[config.mk]
export PLATFORM = ihp-sg13g2
export DESIGN_NAME = seq_alu_mul
export DESIGN_NICKNAME = d
export VERILOG_FILES = /design/src/rtl/alu_pkg.sv /design/src/rtl/shift_add_mul.sv /design/src/rtl/seq_alu_mul.sv
export SDC_FILE = /design/constraint.sdc
export NUM_CORES = 1
export LEC_CHECK = 0
export BUFFER_PORTS_ARGS = -buffer_cell sg13g2_buf_2
export CAP_MARGIN = 0
export CORE_MARGIN = 20
export CORE_UTILIZATION = 40
export DETAILED_ROUTE_END_ITERATION = 6
export HOLD_SLACK_MARGIN = 0.1
export PLACE_DENSITY = 0.68
export SYNTH_ARGS = -nofsm -noshare
export SYNTH_HDL_FRONTEND = slang
export SYNTH_SLANG_ARGS = --single-unit
[constraint.sdc]
create_clock -name clk -period 1.5 [get_ports clk]
set_clock_uncertainty 0.2 [all_clocks]
set_input_delay 0.45 -clock clk [delete_from_list [all_inputs] [get_ports clk]]
set_output_delay 0.45 -clock clk [all_outputs]
set_load 0.01 [all_outputs]
[src/rtl/alu_pkg.sv]
// rtl/alu_pkg.sv - opcode and controller state types for the sequential ALU
package alu_pkg;

    typedef enum logic [2:0] {
        OP_NEG_A = 3'b000,
        OP_NEG_B = 3'b001,
        OP_ADD   = 3'b010,
        OP_SUB   = 3'b011,
        OP_AND   = 3'b100,
        OP_OR    = 3'b101,
        OP_MUL   = 3'b110,
        OP_XOR   = 3'b111
    } op_e;

    typedef enum logic [1:0] {
        IDLE = 2'd0,
        MUL  = 2'd1,
        DONE = 2'd2
    } state_e;

endpackage

[src/rtl/shift_add_mul.sv]
// rtl/shift_add_mul.sv - LSB-first shift-add unsigned multiplier, one bit per cycle
module shift_add_mul #(
    parameter int WIDTH = 4
) (
    input  logic                 clk,
    input  logic                 rst_n,
    input  logic                 start,
    input  logic [WIDTH-1:0]     multiplicand,
    input  logic [WIDTH-1:0]     multiplier,
    output logic                 busy,
    output logic                 done,
    output logic [2*WIDTH-1:0]   product
);

    localparam int CW = (WIDTH > 2) ? $clog2(WIDTH) : 1;

    logic [2*WIDTH-1:0] mcand_q;
    logic [WIDTH-1:0]   mplier_q;
    logic [2*WIDTH-1:0] acc_q;
    logic [CW-1:0]      cnt_q;
    logic               busy_q;

    // Load operands on start, then add the shifted multiplicand for each set multiplier bit
    always_ff @(posedge clk or negedge rst_n) begin
        if (!rst_n) begin
            mcand_q  <= '0;
            mplier_q <= '0;
            acc_q    <= '0;
            cnt_q    <= '0;
            busy_q   <= 1'b0;
        end else if (start) begin
            mcand_q  <= {{WIDTH{1'b0}}, multiplicand};
            mplier_q <= multiplier;
            acc_q    <= '0;
            cnt_q    <= CW'(WIDTH - 1);
            busy_q   <= 1'b1;
        end else if (busy_q) begin
            if (mplier_q[0]) begin
                acc_q <= acc_q + mcand_q;
            end
            mcand_q  <= mcand_q << 1;
            mplier_q <= mplier_q >> 1;
            if (cnt_q == '0) begin
                busy_q <= 1'b0;
            end else begin
                cnt_q <= cnt_q - 1'b1;
            end
        end
    end

    // done marks the cycle whose closing edge consumes the last multiplier bit
    assign busy    = busy_q;
    assign done    = busy_q && (cnt_q == '0);
    assign product = acc_q;

endmodule

[src/rtl/seq_alu_mul.sv]
// rtl/seq_alu_mul.sv - registered WIDTH-bit ALU with multi-cycle multiply and valid/ready handshake
module seq_alu_mul
    import alu_pkg::*;
#(
    parameter int WIDTH = 4
) (
    input  logic                 clk,
    input  logic                 rst_n,
    input  logic                 in_valid,
    output logic                 in_ready,
    input  logic [2:0]           op,
    input  logic [WIDTH-1:0]     a,
    input  logic [WIDTH-1:0]     b,
    output logic                 out_valid,
    input  logic                 out_ready,
    output logic [2*WIDTH-1:0]   result,
    output logic                 flag_z,
    output logic                 flag_n,
    output logic                 flag_c,
    output logic                 flag_v
);

    localparam logic [WIDTH-1:0] ONE     = {{(WIDTH-1){1'b0}}, 1'b1};
    localparam logic [WIDTH-1:0] MIN_NEG = {1'b1, {(WIDTH-1){1'b0}}};

    state_e             state_q;
    logic               out_valid_q;
    logic [2*WIDTH-1:0] result_q;
    logic               z_q, n_q, c_q, v_q;

    logic               accept;
    logic               is_mul;
    logic               mul_busy;
    logic               mul_done;
    logic [2*WIDTH-1:0] product;

    logic               add_c;
    logic [WIDTH-1:0]   add_lo, sub_lo, neg_a, neg_b;
    logic [WIDTH-1:0]   alu_lo_d;
    logic               alu_c_d, alu_v_d;

    // New ops only enter when idle and the previous result is gone or leaving this edge
    assign in_ready = (state_q == IDLE) && !mul_busy && (!out_valid_q || out_ready);
    assign accept   = in_valid && in_ready;
    assign is_mul   = (op_e'(op) == OP_MUL);

    assign {add_c, add_lo} = {1'b0, a} + {1'b0, b};
    assign sub_lo          = a + ~b + ONE;
    assign neg_a           = ~a + ONE;
    assign neg_b           = ~b + ONE;

    // Single-cycle ops: low-half result plus carry/borrow and signed overflow
    always_comb begin
        alu_lo_d = '0;
        alu_c_d  = 1'b0;
        alu_v_d  = 1'b0;
        case (op_e'(op))
            OP_NEG_A: begin
                alu_lo_d = neg_a;
                alu_v_d  = (a == MIN_NEG);
            end
            OP_NEG_B: begin
                alu_lo_d = neg_b;
                alu_v_d  = (b == MIN_NEG);
            end
            OP_ADD: begin
                alu_lo_d = add_lo;
                alu_c_d  = add_c;
                alu_v_d  = (a[WIDTH-1] == b[WIDTH-1]) && (add_lo[WIDTH-1] != a[WIDTH-1]);
            end
            OP_SUB: begin
                alu_lo_d = sub_lo;
                alu_c_d  = (a < b);
                alu_v_d  = (a[WIDTH-1] != b[WIDTH-1]) && (sub_lo[WIDTH-1] != a[WIDTH-1]);
            end
            OP_AND:  alu_lo_d = a & b;
            OP_OR:   alu_lo_d = a | b;
            OP_XOR:  alu_lo_d = a ^ b;
            default: alu_lo_d = '0;
        endcase
    end

    shift_add_mul #(.WIDTH(WIDTH)) u_mul (
        .clk          (clk),
        .rst_n        (rst_n),
        .start        (accept && is_mul),
        .multiplicand (a),
        .multiplier   (b),
        .busy         (mul_busy),
        .done         (mul_done),
        .product      (product)
    );

    // Controller: single-cycle ops complete from IDLE, MUL waits on the multiplier then publishes in DONE
    always_ff @(posedge clk or negedge rst_n) begin
        if (!rst_n) begin
            state_q     <= IDLE;
            out_valid_q <= 1'b0;
            result_q    <= '0;
            z_q         <= 1'b0;
            n_q         <= 1'b0;
            c_q         <= 1'b0;
            v_q         <= 1'b0;
        end else begin
            case (state_q)
                IDLE: begin
                    if (accept && is_mul) begin
                        state_q     <= MUL;
                        out_valid_q <= 1'b0;
                    end else if (accept) begin
                        out_valid_q <= 1'b1;
                        result_q    <= {{WIDTH{1'b0}}, alu_lo_d};
                        z_q         <= (alu_lo_d == '0);
                        n_q         <= alu_lo_d[WIDTH-1];
                        c_q         <= alu_c_d;
                        v_q         <= alu_v_d;
                    end else if (out_ready) begin
                        out_valid_q <= 1'b0;
                    end
                end
                MUL: begin
                    if (mul_done) begin
                        state_q <= DONE;
                    end
                end
                DONE: begin
                    state_q     <= IDLE;
                    out_valid_q <= 1'b1;
                    result_q    <= product;
                    z_q         <= (product == '0);
                    n_q         <= product[2*WIDTH-1];
                    c_q         <= 1'b0;
                    v_q         <= |product[2*WIDTH-1:WIDTH];
                end
                default: state_q <= IDLE;
            endcase
        end
    end

    assign out_valid = out_valid_q;
    assign result    = result_q;
    assign flag_z    = z_q;
    assign flag_n    = n_q;
    assign flag_c    = c_q;
    assign flag_v    = v_q;

endmodule

## Yosys cells after proc, flatten, opt, wreduce, memory -nomap -nowiden

Cells that the tools add are included.

| word-level totals | value |
|---|---|
| register bits | 38 |
| bits of input ports | 15 |
| output and inout port bits | 14 |
| word-level logic and storage cells | 108 |

| operators by class | value |
|---|---|
| $add $sub $neg | 7 |
| $lt $le $gt $ge | 1 |
| equality and inequality tests | 21 |
| muxes and demuxes | 38 |
| bitwise logic cells | 5 |
| reduce and logical (&&, ||, !) cells | 24 |

Operators with widths:

| operator | number |
|---|---|
| two-way mux 8 bit | 7 |
| case mux 4 bit (7 select lines) | 1 |
| case mux 8 bit (2 select lines) | 1 |
| two-way mux 1 bit | 14 |
| adder 4 x 1 -> 4 bit (second input constant) | 3 |
| equality test 3 bit (second input constant) | 4 |
| case mux 1 bit (2 select lines) | 6 |
| two-way mux 2 bit | 5 |
| adder 8 bit | 1 |
| equality test 4 bit (second input constant) | 2 |
| logical NOT 8 bit | 1 |
| two-way mux 4 bit | 2 |
| NOT 4 bit | 2 |
| AND reduction 2 bit | 4 |
| logical AND 1 bit | 7 |
| equality test 3 x 2 -> 1 bit (second input constant) | 2 |
| inequality test 2 bit (second input constant) | 3 |
| nonzero test 2 bit | 3 |
| adder 4 x 4 -> 5 bit | 1 |
| adder 4 bit | 1 |
| AND 4 bit | 1 |
| logical NOT 2 bit | 2 |
| logical NOT 4 bit | 1 |
| less-than comparator 4 bit | 1 |
| 17 further kinds | 21 |

## Longest topological paths before layout

Gate-level depths: netlist (run 1).

| depth | value |
|---|---|
| word-level depth | 9 |
| gate-level depth with buffers | 9 |
| mapped depth without buffers | 8 |

## Cells and area by module

A second synthesis (run 1) with hierarchy kept.

| second synthesis, totals | value |
|---|---|
| cell total of the unflattened synthesis | 354 |
| area, all modules | 4960.0 µm² |

Modules (own cells, without submodules):

| module | times used | cells each | area an instance (µm²) | sequential area each (µm²) |
|---|---|---|---|---|
| seq_alu_mul | 1 | 194 | 2541.5 | 734.8 |
| shift_add_mul | 1 | 160 | 2418.5 | 1126.7 |

## Least setup slack after synthesis (run 1)

Ideal clock, no wire load.

| path | value |
|---|---|
| kind | input-to-reg |
| start point | in b[0] |
| end point | reg result_q[2] (netlist: result[2]) |
| library setup time | 0.122 ns |
| arrival time | 1.376 ns |
| data required time | 1.178 ns |
| path slack | -0.198 ns |
| stages | 9 |
| buffers on the path | 1 |
| cells stage by stage | buf_16 > nor2b_2 > o21ai_1 > nand2_1 > mux2_1 > a21o_1 > a221oi_1 > a21oi_1 > mux2_1 |

| on the way | value |
|---|---|
| cells in the longest elaborated chain, start to end | 7 |
| elaborated cells on any way between the ends | 9 |
| classes of those cells | 4 x add/sub; 4 x mux; 1 x bitwise |

RTL lines:

| item | RTL line | RTL |
|---|---|---|
| start: declaration | seq_alu_mul.sv:13 | `input logic [WIDTH-1:0] b,` |
| NOT 4 bit | seq_alu_mul.sv:48, seq_alu_mul.sv:50 |  |
| adder 4 bit | seq_alu_mul.sv:48 | `assign sub_lo = a + ~b + ONE;` |
| adder 4 x 1 -> 4 bit | seq_alu_mul.sv:48 |  |
| case mux 4 bit (7 select lines) * | seq_alu_mul.sv:57 | `case (op_e'(op))` |
| two-way mux 8 bit * | seq_alu_mul.sv:110 | `end else if (accept) begin` |
| two-way mux 8 bit * | seq_alu_mul.sv:107 | `if (accept && is_mul) begin` |
| case mux 8 bit (2 select lines) * | seq_alu_mul.sv:105 | `case (state_q)` |
| end signal: assignment | seq_alu_mul.sv:112 | `result_q <= {{WIDTH{1'b0}}, alu_lo_d};` |
| end signal: assignment | seq_alu_mul.sv:129 | `result_q <= product;` |
| end: declaration | seq_alu_mul.sv:28 | `logic [2*WIDTH-1:0] result_q;` |

Every way passes the cells marked *; elsewhere a longest branch is shown, timed or not. The select of a mux whose other input is x is not followed.
A chain may end at the register's enable or synchronous reset.

## Worst setup path after layout (run 1)

| path | value |
|---|---|
| start point | reg u_mul.acc_q[1] (netlist: u_mul.product[1]) |
| end point | reg u_mul.acc_q[7] (netlist: u_mul.product[7]) |

| on the way | value |
|---|---|
| cells in the longest elaborated chain, start to end | 4 |

RTL lines:

| item | RTL line | RTL |
|---|---|---|
| start: declaration | shift_add_mul.sv:19 | `logic [2*WIDTH-1:0] acc_q;` |
| start signal: assignment | shift_add_mul.sv:39 | `acc_q <= acc_q + mcand_q;` |
| adder 8 bit | shift_add_mul.sv:39 |  |
| two-way mux 8 bit | shift_add_mul.sv:38 | `if (mplier_q[0]) begin` |
| two-way mux 8 bit | shift_add_mul.sv:37 | `end else if (busy_q) begin` |
| two-way mux 8 bit | shift_add_mul.sv:31 | `end else if (start) begin` |

No other way between the ends. The select of a mux whose other input is x is not followed.

==> results of run 1 <==
==> synthesized netlist by cell type, drive strengths merged <==
cell | instances | area (um2)
nand2 | 52 | 377
nand2b | 8 | 72.6
inv | 16 | 88.9
a221oi | 8 | 116
or3 | 2 | 25.4
xor2 | 6 | 87.1
nand3b | 1 | 12.7
a21o | 5 | 63.5
and4 | 1 | 14.5
nor3 | 6 | 54.4
mux2 | 11 | 200
and2 | 13 | 118
nor4 | 5 | 65.3
nor2b | 8 | 76.2
a21oi | 28 | 259
nand3 | 10 | 90.7
dfrbpq | 38 | 1860
buf | 17 | 214
or2 | 5 | 47.2
a22oi | 10 | 108
or4 | 1 | 14.5
xnor2 | 6 | 87.1
nand4 | 1 | 10.9
nor2 | 36 | 261
o21ai | 39 | 354
==> stage by stage <==
stage          power (mW)  setup TNS, ns
2_1_floorplan        2.82         -0.938
3_3_place_gp         3.26          -8.21
3_5_place_dp         3.30          -8.72
4_1_cts              3.82         -0.442
5_1_grt              4.06          -1.33
6_report             3.84         -0.510
==> how the worst min path moves through the flow <==
stage,slack (ns),startpoint,endpoint
2_1_floorplan,0.06,u_mul.cnt_q[1]$_DFFE_PN0P_,state_q[1]$_DFFE_PN0P_
3_3_place_gp,0.07,result[4]$_DFFE_PN0P_,result[4]$_DFFE_PN0P_
3_5_place_dp,0.08,u_mul.cnt_q[1]$_DFFE_PN0P_,state_q[1]$_DFFE_PN0P_
4_1_cts,0.10,result[4]$_DFFE_PN0P_,result[4]$_DFFE_PN0P_
5_1_grt,0.12,result[4]$_DFFE_PN0P_,result[4]$_DFFE_PN0P_
6_report,0.10,result[4]$_DFFE_PN0P_,result[4]$_DFFE_PN0P_
==> area by class of cell <==
class                   instances  area (um2)
fillers                       643        4950
clock buffers                   9         131
repair buffers                141        1410
inverters                      16        90.7
flip-flops and latches         38        1870
clock inverters                 2        10.9
multi-input cells             262        2560
==> timing repair <==
| item | in CTS | in global routing |
|---|---|---|
| hold endpoints to repair | 3 | 0 |
| gates resized for setup | 13 | 18 |
| pin swaps | 23 | 18 |
| hold buffers | 4 | 0 |
| setup endpoints to repair | 25 | 31 |
| setup buffers | 11 | 2 |
==> state kept, by name (all words and copies together) (netlist names) <==
signal	flops
flag_v	1
flag_c	1
out_valid	1
u_mul.cnt_q	2
u_mul.mplier_q	4
flag_z	1
u_mul.mcand_q	8
u_mul.product	8
result	8
flag_n	1
state_q	2
u_mul.busy	1
==> power by group through the flow <==
| stage | Clock (mW) | Combinational, mW | Sequential (mW) |
|---|---|---|---|
| 6_report | 0.446 | 1.27 | 2.12 |
| 3_3_place_gp | 0 | 1.14 | 2.12 |
| 5_1_grt | 0.488 | 1.42 | 2.15 |
| 2_1_floorplan | 0 | 0.671 | 2.15 |
| 3_5_place_dp | 0 | 1.17 | 2.13 |
| 4_1_cts | 0.458 | 1.25 | 2.12 |
==> layout by cell type, fill, tap and decap left out, types with 2 or more instances in the layout <==
cell type and n:
buf_1 85, nand2_1 52, o21ai_1 39, buf_2 39
dfrbpq_1 35, nor2_1 34, a21oi_1 23, inv_1 16
and2_1 13, mux2_1 11, buf_4 11, nand3_1 10
a22oi_1 10, nand2b_1 8, a221oi_1 8, buf_8 7
xor2_1 6, nor3_1 6, xnor2_1 6, a21oi_2 5
a21o_1 5, nor2b_2 4, or2_1 4, nor4_1 4
nor2b_1 4, dlygate4sd3_1 4, buf_16 4, dfrbpq_2 3
inv_2 2, nor2_2 2, or3_1 2
==> logic make-up (layout without fill, tap and decap cells) <==
group | after synthesis | in the layout | share of synthesized area [%]
multiplexers | 11 | 11 | 4.26
AO/OA/AOI/OAI | 90 | 90 | 19.3
AND/OR/NAND/NOR | 149 | 149 | 26.5
flip-flops | 38 | 38 | 39.8
XOR/XNOR | 12 | 12 | 3.72
buffers and inverters | 33 | 168 | 6.47
==> layer usage <==
| metal | vias to the layer above | track usage [%] | routed length, um |
|---|---|---|---|
| Metal2 | 1173 | 16.8 | 5380 |
| Metal3 | 55 | 8.88 | 3910 |
| Metal5 | - | 0 | 17 |
| Metal1 | 1449 | - | - |
| Metal4 | 2 | 0 | 286 |
==> critical path: cells and delay by family (launching register included) <==
kind                      cells  cell delay, ns
AOI/OAI and AO/OA             4            0.45
and+or+nand+nor               2            0.36
DFF                           1            0.20
muxes                         1            0.13
xor gates and xnor gates      1            0.12
==> run summary, run 1 <==
status = finished, violations left
failing checks = setup timing
drt initial violations = 200
PnR worst setup slack = -0.0923 ns
Reg2Reg Depth = 8
crit share post-route = 106%
row cnt = 27
Final Max Slew Viols = 0
Switching Share = 27.2%
clock buffer count from CTS = 9
Die Area = 22,000 um2
layout cell share with drive strength beyond 1 = 17.1%
crit path time final = 1.59 ns
Tap Cells = 0
Placeable Area = 11,000 um2
post-route core utilization = 55.1%
Leakage = 344 nW
First-pass DRT Iterations = 4
synth warn = 1
logic gate share of total power = 33.2%
Post-Layout Inst Area = 6070 um2
CP max FO = 4
CTS tree = done
Mapped Area = 4680 um2
number of global-route vias before repair = 2,603
CTS sink count = 38
CP cell instances = a22oi_1 > or2_2 > a221oi_1 > or4_1 > a221oi_1 > xnor2_1 > mux2_1 > o21ai_1
CP max stage delay = 0.24 ns
H-tree levels = 3
Post-Syn Nets = 348
Gate Count Post-Synth = 333
DRC violations left = 0
Final #Nets = 483
endpoints failing setup = 10
Initial Utilization = 42.5%
# diodes = 0
via-per-instance ratio = 5.72
Int Power = 2.80 mW
WP data arrival = 1.48 ns
I/O Buffers = 28
Final Hold Fails = 0
I/O Pins = 29
Hold WS = 0.102 ns
Non-Filler Instances = 468
clock group share of total power = 11.6%
critical path's slowest cell = or4_1
Post-DRT Antenna Nets = 0
Yosys reg bits = 38
worst hold path depth = 2
dpl cells = 440
CP Launch Type = register
first-pass GRT wire length = 15,700 um
Slew headroom = 91.3%
Reg2Reg Launch Point = u_mul.product[1]$_DFFE_PN0P_
worst skew pair latency = 0.22 ns
placed standard-cell area = 5530 um2
max-fanout violation count = 0
Die W = 148 um
aggregate routed wire length = 9590 um
Reg2Reg Capture Point = u_mul.product[7]$_DFFE_PN0P_
CP Data Required Time = 1.39 ns
root buf cell = buf_4
max-cap violations = 0
Crit Path Category = reg -> reg
Cell Pwr Density = 633 nW/um2
CP startpoint = u_mul.product[1]$_DFFE_PN0P_
worst reg2reg setup slack = -0.09 ns
slew at the pin closest to its max-slew limit = 0.219 ns
largest net degree at the start of global routing = 9
clock slew at reported path FFs = 0.04 ns
CP endpoint kind = register
GPL Wtd Cong = 0.461
Congestion Overflow GR = 0
maximum buffer depth of the clock tree = 2
RSZ-0062 raised after global routing = true
drt wl/cell = 20.5 um
hpwl dp = 7510 um
Reg power frac = 55.2%
most frequent CP cell = a221oi_1
pre-CTS setup slack = -0.340 ns
Seq/Total Area, Yosys = 39.8%
initial antenna violation count = 0
Max Clk Rate = 628 MHz
Global Route Usage Sum = 6.18%
CP endpoint = u_mul.product[7]$_DFFE_PN0P_
via count = 2,679
synthesis-to-layout area growth = 29.7%
Syn Area/Cell = 14.1 um2
Hold Path Class = reg -> reg
Synth cell types = 34
Peak VDD IR = 0.00657 V
die height = 148 um
net switching power = 1.04 mW
Note: power is estimated with default switching activity, not from simulation.
==> inputs of run 2 (changes only) <==
--- a/config.mk
+++ b/config.mk
@@ -8,10 +8,10 @@
 export BUFFER_PORTS_ARGS = -buffer_cell sg13g2_buf_2
 export CAP_MARGIN = 0
 export CORE_MARGIN = 20
-export CORE_UTILIZATION = 40
+export CORE_UTILIZATION = 54
 export DETAILED_ROUTE_END_ITERATION = 6
 export HOLD_SLACK_MARGIN = 0.1
-export PLACE_DENSITY = 0.68
+export PLACE_DENSITY = 0.85
 export SYNTH_ARGS = -nofsm -noshare
 export SYNTH_HDL_FRONTEND = slang
 export SYNTH_SLANG_ARGS = --single-unit
==> run summary, run 2 (same netlist as run 1, synthesis figures left out) <==
status = finished, violations left (unchanged)
failing checks = setup timing (unchanged)
routed length on Metal3 = 4110 um (was 3910 um)
CTS sink count = 38 (unchanged)
First-pass DRT Iterations = 4 (unchanged)
maximum buffer depth of the clock tree = 2 (unchanged)
Die W = 133 um (was 148 um)
most frequent CP cell = mux2_1 (was a221oi_1)
commonest cells after routing, fill and taps aside = 96 x buf_1, 48 x nand2_1, 39 x o21ai_1, 39 x buf_2, 35 x dfrbpq_1 (was 85 x buf_1, 52 x nand2_1, 39 x o21ai_1, 39 x buf_2, 35 x dfrbpq_1)
Congestion Overflow GR = 0 (unchanged)
hpwl dp = 7760 um (was 7510 um)
number of global-route vias before repair = 2,674 (was 2,603)
Worst Path Buf+Inv = 1 (was 0)
RSZ-0062 raised after global routing = true (unchanged)
Final Hold Fails = 0 (unchanged)
Final Max Slew Viols = 0 (unchanged)
Die Area = 17,700 um2 (was 22,000 um2)
Final #Nets = 495 (was 483)
Slew headroom = 90.5% (was 91.3%)
initial antenna violation count = 0 (unchanged)
Tap Cells = 0 (unchanged)
I/O Buffers = 28 (unchanged)
Crit Path Category = in -> reg (was reg -> reg)
CP max stage delay = 0.21 ns (was 0.24 ns)
Reg2Reg Depth = 8 (unchanged)
clock slew at reported path FFs = 0.04 ns (about the same)
CP Launch Type = input pin (was register)
endpoints failing setup = 11 (was 10)
Top delay family on crit path = compound AO/OA/AOI/OAI gates (unchanged)
Post-DRT Antenna Nets = 0 (unchanged)
synthesis-to-layout area growth = 31.9% (was 29.7%)
max-cap violations = 0 (unchanged)
CP max FO = 3 (was 4)
GPL Wtd Cong = 0.517 (was 0.461)
WL Metal2 = 5740 um (was 5380 um)
Metal4 wire length = 1050 um (was 286 um)
PnR worst setup slack = -0.163 ns (was -0.0923 ns)
worst skew pair latency = 0.23 ns (was 0.22 ns)
first-pass GRT wire length = 16,400 um (was 15,700 um)
drt initial violations = 267 (was 200)
Design Power = 3.96 mW (was 3.84 mW)
aggregate routed wire length = 10,900 um (was 9590 um)
# diodes = 0 (unchanged)
crit share post-route = 111% (was 106%)
Max Clk Rate = 601 MHz (was 628 MHz)
CP cell instances = buf_16 > nor2b_2 > o21ai_1 > nand2_1 > mux2_1 > a21o_1 > a221oi_1 > a21oi_1 > mux2_1 (was a22oi_1 > or2_2 > a221oi_1 > or4_1 > a221oi_1 > xnor2_1 > mux2_1 > o21ai_1)
Peak VDD IR = 0.00641 V (was 0.00657 V)
layout cell share with drive strength beyond 1 = 18.3% (was 17.1%)
Initial Utilization = 58.1% (was 42.5%)
slew at the pin closest to its max-slew limit = 0.237 ns (was 0.219 ns)
most common cell after layout, fill and taps aside = buf_1 (unchanged)
Cell Pwr Density = 641 nW/um2 (was 633 nW/um2)
drt wl/cell = 22.7 um (was 20.5 um)
Reg2Reg Launch Point = u_mul.product[1]$_DFFE_PN0P_ (unchanged)
root buf cell = buf_4 (unchanged)
clock buffer count from CTS = 9 (unchanged)
DRC violations left = 0 (unchanged)
Reg2Reg Capture Point = u_mul.product[7]$_DFFE_PN0P_ (unchanged)
worst reg2reg setup slack = -0.03 ns (was -0.09 ns)
Leakage = 170 nW (was 344 nW)
CP Data Required Time = 1.41 ns (was 1.39 ns)
Global Route Usage Sum = 8.15% (was 6.18%)
row cnt = 23 (was 27)
Hold Path Class = reg -> reg (unchanged)
via-per-instance ratio = 6.23 (was 5.72)
I/O Pins = 29 (unchanged)
worst hold path depth = 2 (unchanged)
critical path's slowest cell = a221oi_1 (was or4_1)
Hold WS = 0.0972 ns (was 0.102 ns)
max-fanout violation count = 0 (unchanged)
WP data arrival = 1.57 ns (was 1.48 ns)
CP endpoint kind = register (unchanged)
hold_sp = result[7]$_DFFE_PN0P_ (was result[4]$_DFFE_PN0P_)
Hold EP = result[7]$_DFFE_PN0P_ (was result[4]$_DFFE_PN0P_)
Placeable Area = 8050 um2 (was 11,000 um2)
via count = 2,989 (was 2,679)
crit path time final = 1.66 ns (was 1.59 ns)
H-tree levels = 3 (unchanged)
largest net degree at the start of global routing = 9 (unchanged)
CTS tree = done (unchanged)
die height = 133 um (was 148 um)
-- run 2: stage by stage --
step | area (um2) | cells | setup TNS, ns | util (%) | setup WS [ns]
after floorplan | 4740 | 333 | -0.938 | - | -0.179
after global placement | 5510 | 443 | -5.24 | 68.4 | -0.260
after detailed placement | 5510 | 443 | -6.24 | 68.4 | -0.361
after CTS | 5990 | 476 | -0.423 | 74.4 | -0.0961
after global routing | 6170 | 480 | -1.19 | 76.6 | -0.230
final | 6170 | 480 | -0.583 | 76.6 | -0.163
-- run 2: worst max path at each step --
stage | slack [ns] | end | depth (start not counted) | from
final | -0.16 | result[2]$_DFFE_PN0P_ | 9 | b[0]
after global routing | -0.23 | result[2]$_DFFE_PN0P_ | 9 | b[0]
after CTS | -0.1 | result[2]$_DFFE_PN0P_ | 9 | b[0]
after detailed placement | -0.36 | result[2]$_DFFE_PN0P_ | 9 | b[0]
after global placement | -0.26 | result[2]$_DFFE_PN0P_ | 9 | b[0]
after floorplan | -0.18 | result[2]$_DFFE_PN0P_ | 9 | b[0]
-- run 2: layer usage --
layer / vias to the layer above / global-route usage (%) / share of wire (%)
Metal1: 1473 / - / -
Metal2: 1330 / 22.8 / 53
Metal3: 186 / 11.1 / 38
Metal4: 0 / 0.293 / 9.6
Metal5: - / 0 / 0
-- run 2: worst reg2reg max path, delay by kind of cell (launching register included) --
kind / cells / stage delay [ns]
AO/OA/AOI/OAI: 4 / 0.43
XOR/XNOR: 1 / 0.12
flip-flops: 1 / 0.20
multiplexers: 1 / 0.13
AND/OR/NAND/NOR: 2 / 0.33
-- run 2: final cells by class --
type	count	area [um2]
Clock inverter	2	10.9
Inverter	16	92.5
Timing Repair Buffer	153	1490
Clock buffer	9	131
Fill cell	316	1880
Multi-Input combinational cell	262	2580
Sequential cell	38	1870
-- run 2: timing repair --
item | in CTS | in global routing
endpoints found under the setup margin | 10 | 31
setup buffers | 17 | 7
pin swaps | 25 | 27
gates cloned | 0 | 0
hold endpoints to repair | 4 | 0
gates resized for setup | 18 | 25
hold buffers | 5 | 0
-- run 2: power by group --
group | total, mW | internal [mW] | switching, mW
Sequential | 2.14 | 1.93 | 0.205
Combinational | 1.37 | 0.669 | 0.699
Clock | 0.448 | 0.224 | 0.225
==> inputs of run 3 (changes only) <==
--- a/config.mk
+++ b/config.mk
@@ -12,6 +12,7 @@
 export DETAILED_ROUTE_END_ITERATION = 6
 export HOLD_SLACK_MARGIN = 0.1
 export PLACE_DENSITY = 0.85
+export RECOVER_POWER = 50
 export SYNTH_ARGS = -nofsm -noshare
 export SYNTH_HDL_FRONTEND = slang
 export SYNTH_SLANG_ARGS = --single-unit
==> run summary, run 3 (same netlist as run 1, synthesis figures left out) <==
status = finished, violations left (unchanged)
failing checks = setup timing (unchanged)
CTS sink count = 38 (unchanged)
Design Power = 3.96 mW (about the same)
GPL Wtd Cong = 0.517 (unchanged)
Max Clk Rate = 601 MHz (about the same)
Die W = 133 um (unchanged)
Placeable Area = 8050 um2 (unchanged)
clock buffer count from CTS = 9 (unchanged)
clock group share of total power = 11.3% (about the same)
Die Area = 17,700 um2 (unchanged)
Final Max Slew Viols = 0 (unchanged)
Global Route Usage Sum = 8.15% (unchanged)
drt wl/cell = 22.7 um (about the same)
Cell Pwr Density = 641 nW/um2 (about the same)
Reg power frac = 54.1% (about the same)
slew at the pin closest to its max-slew limit = 0.237 ns (unchanged)
Seq. cell area = 1870 um2 (unchanged)
synthesis-to-layout area growth = 31.8% (was 31.9%)
Leakage = 171 nW (was 170 nW)
max-cap violations = 0 (unchanged)
Hold Path Class = reg -> reg (unchanged)
post-route core utilization = 76.6% (about the same)
initial antenna violation count = 0 (unchanged)
largest net degree at the start of global routing = 9 (unchanged)
Final Hold Fails = 0 (unchanged)
PnR worst setup slack = -0.163 ns (about the same)
commonest cells after routing, fill and taps aside = 97 x buf_1, 48 x nand2_1, 39 x o21ai_1, 38 x buf_2, 35 x dfrbpq_1 (was 96 x buf_1, 48 x nand2_1, 39 x o21ai_1, 39 x buf_2, 35 x dfrbpq_1)
layout cell share with drive strength beyond 1 = 18.1% (was 18.3%)
Congestion Overflow GR = 0 (unchanged)
number of global-route vias before repair = 2,674 (unchanged)
net switching power = 1.13 mW (about the same)
clock slew at reported path FFs = 0.04 ns (about the same)
WP data arrival = 1.57 ns (about the same)
I/O Buffers = 28 (unchanged)
CP Launch Type = input pin (unchanged)
Post-DRT Antenna Nets = 0 (unchanged)
hpwl dp = 7760 um (unchanged)
max-fanout violation count = 0 (unchanged)
Crit Path Category = in -> reg (unchanged)
via-per-instance ratio = 6.23 (about the same)
first-pass GRT wire length = 16,400 um (unchanged)
DRC violations left = 0 (unchanged)
CP Data Required Time = 1.41 ns (about the same)
most common cell after layout, fill and taps aside = buf_1 (unchanged)
Switching Share = 28.6% (was 28.5%)
Final #Nets = 495 (unchanged)
Slew headroom = 90.5% (unchanged)
Tap Cells = 0 (unchanged)
root buf cell = buf_4 (unchanged)
crit path time final = 1.66 ns (about the same)
row cnt = 23 (unchanged)
endpoints failing setup = 11 (unchanged)
Fin Setup TNS = -0.586 ns (was -0.583 ns)
CP endpoint kind = register (unchanged)
# diodes = 0 (unchanged)
logic gate share of total power = 34.6% (about the same)
crit share post-route = 111% (about the same)
Peak VDD IR = 0.00641 V (about the same)
area of the multi-input gates = 2580 um2 (unchanged)
worst skew pair latency = 0.23 ns (about the same)
maximum buffer depth of the clock tree = 2 (unchanged)
I/O Pins = 29 (unchanged)
First-pass DRT Iterations = 4 (unchanged)
aggregate routed wire length = 10,900 um (about the same)
via count = 2,991 (was 2,989)
RSZ-0062 raised after global routing = true (unchanged)
die height = 133 um (unchanged)
Int Power = 2.83 mW (about the same)
drt initial violations = 267 (unchanged)
CP max FO = 3 (unchanged)
fillers = 315 (was 316)
H-tree levels = 3 (unchanged)
CTS tree = done (unchanged)
Initial Utilization = 58.1% (unchanged)
==> run 3: cell types whose count changed in the layout (fill, tap and decap cells not counted) <==
cell,before,now
buf_2,39,38
buf_1,96,97
==> run 3: power groups by stage <==
stage | Sequential (mW) | Combinational, mW | Clock [mW]
global route | 2.17 | 1.49 | 0.493
finish | 2.14 | 1.37 | 0.448
CTS | 2.13 | 1.29 | 0.451
detailed placement | 2.14 | 1.16 | 0
global placement | 2.12 | 1.11 | 0
floorplan | 2.15 | 0.671 | 0
==> run 3: path summary, 6_finish.rpt <==
path,startpoint,endpoint,slack [ns],depth (start not counted)
worst max-delay path,b[0],result[2]$_DFFE_PN0P_,-0.16,9
worst min-delay path,result[7]$_DFFE_PN0P_,result[7]$_DFFE_PN0P_,0.1,2
worst max register to register,u_mul.product[1]$_DFFE_PN0P_,u_mul.product[7]$_DFFE_PN0P_,-0.03,8
worst min register to register,result[7]$_DFFE_PN0P_,result[7]$_DFFE_PN0P_,0.1,2
max in group asynchronous,rst_n,u_mul.product[3]$_DFFE_PN0P_,0.53,2
min in group asynchronous,rst_n,u_mul.mplier_q[0]$_DFFE_PN0P_,0.45,2
==> run 3: critical path, cell delays in order <==
cell      delay (ns)
buf_16          0.06
nor2b_2         0.09
o21ai_1         0.13
nand2_1         0.10
mux2_1          0.14
a21o_1          0.11
a221oi_1        0.21
a21oi_1         0.14
mux2_1          0.14
==> run 3: per-layer routing <==
layer,up-vias,wire length [um],track usage (%)
Metal5,-,0,0
Metal4,0,1050,0.293
Metal3,184,4110,11.1
Metal2,1334,5740,22.8
Metal1,1473,-,-
==> run 3: area by class of cell <==
cell class              instances  area share (%)
clock buffers                   9            2.12
flip-flops and latches         38            30.3
multi-input cells             262            41.8
clock inverters                 2           0.176
repair buffers                153            24.1
inverters                      16            1.50
==> run 3: per-stage QoR <==
| stage | area (um2) | worst slack [ns] | std cells | hold slack [ns] |
|---|---|---|---|---|
| 2_1_floorplan | 4740 | -0.179 | 333 | 0.0621 |
| 3_3_place_gp | 5510 | -0.260 | 443 | 0.0715 |
| 3_5_place_dp | 5510 | -0.361 | 443 | 0.0745 |
| 4_1_cts | 5990 | -0.0961 | 476 | 0.103 |
| 5_1_grt | 6170 | -0.230 | 480 | 0.124 |
| 6_report | 6170 | -0.163 | 480 | 0.0972 |
==> run 3: timing repair <==
item,4_1_cts,5_1_grt
pin swaps,25,27
gates cloned,0,0
setup buffers,17,7
endpoints found under the hold margin,4,0
gates resized for setup,18,25
hold buffers,5,0
setup endpoints to repair,10,31
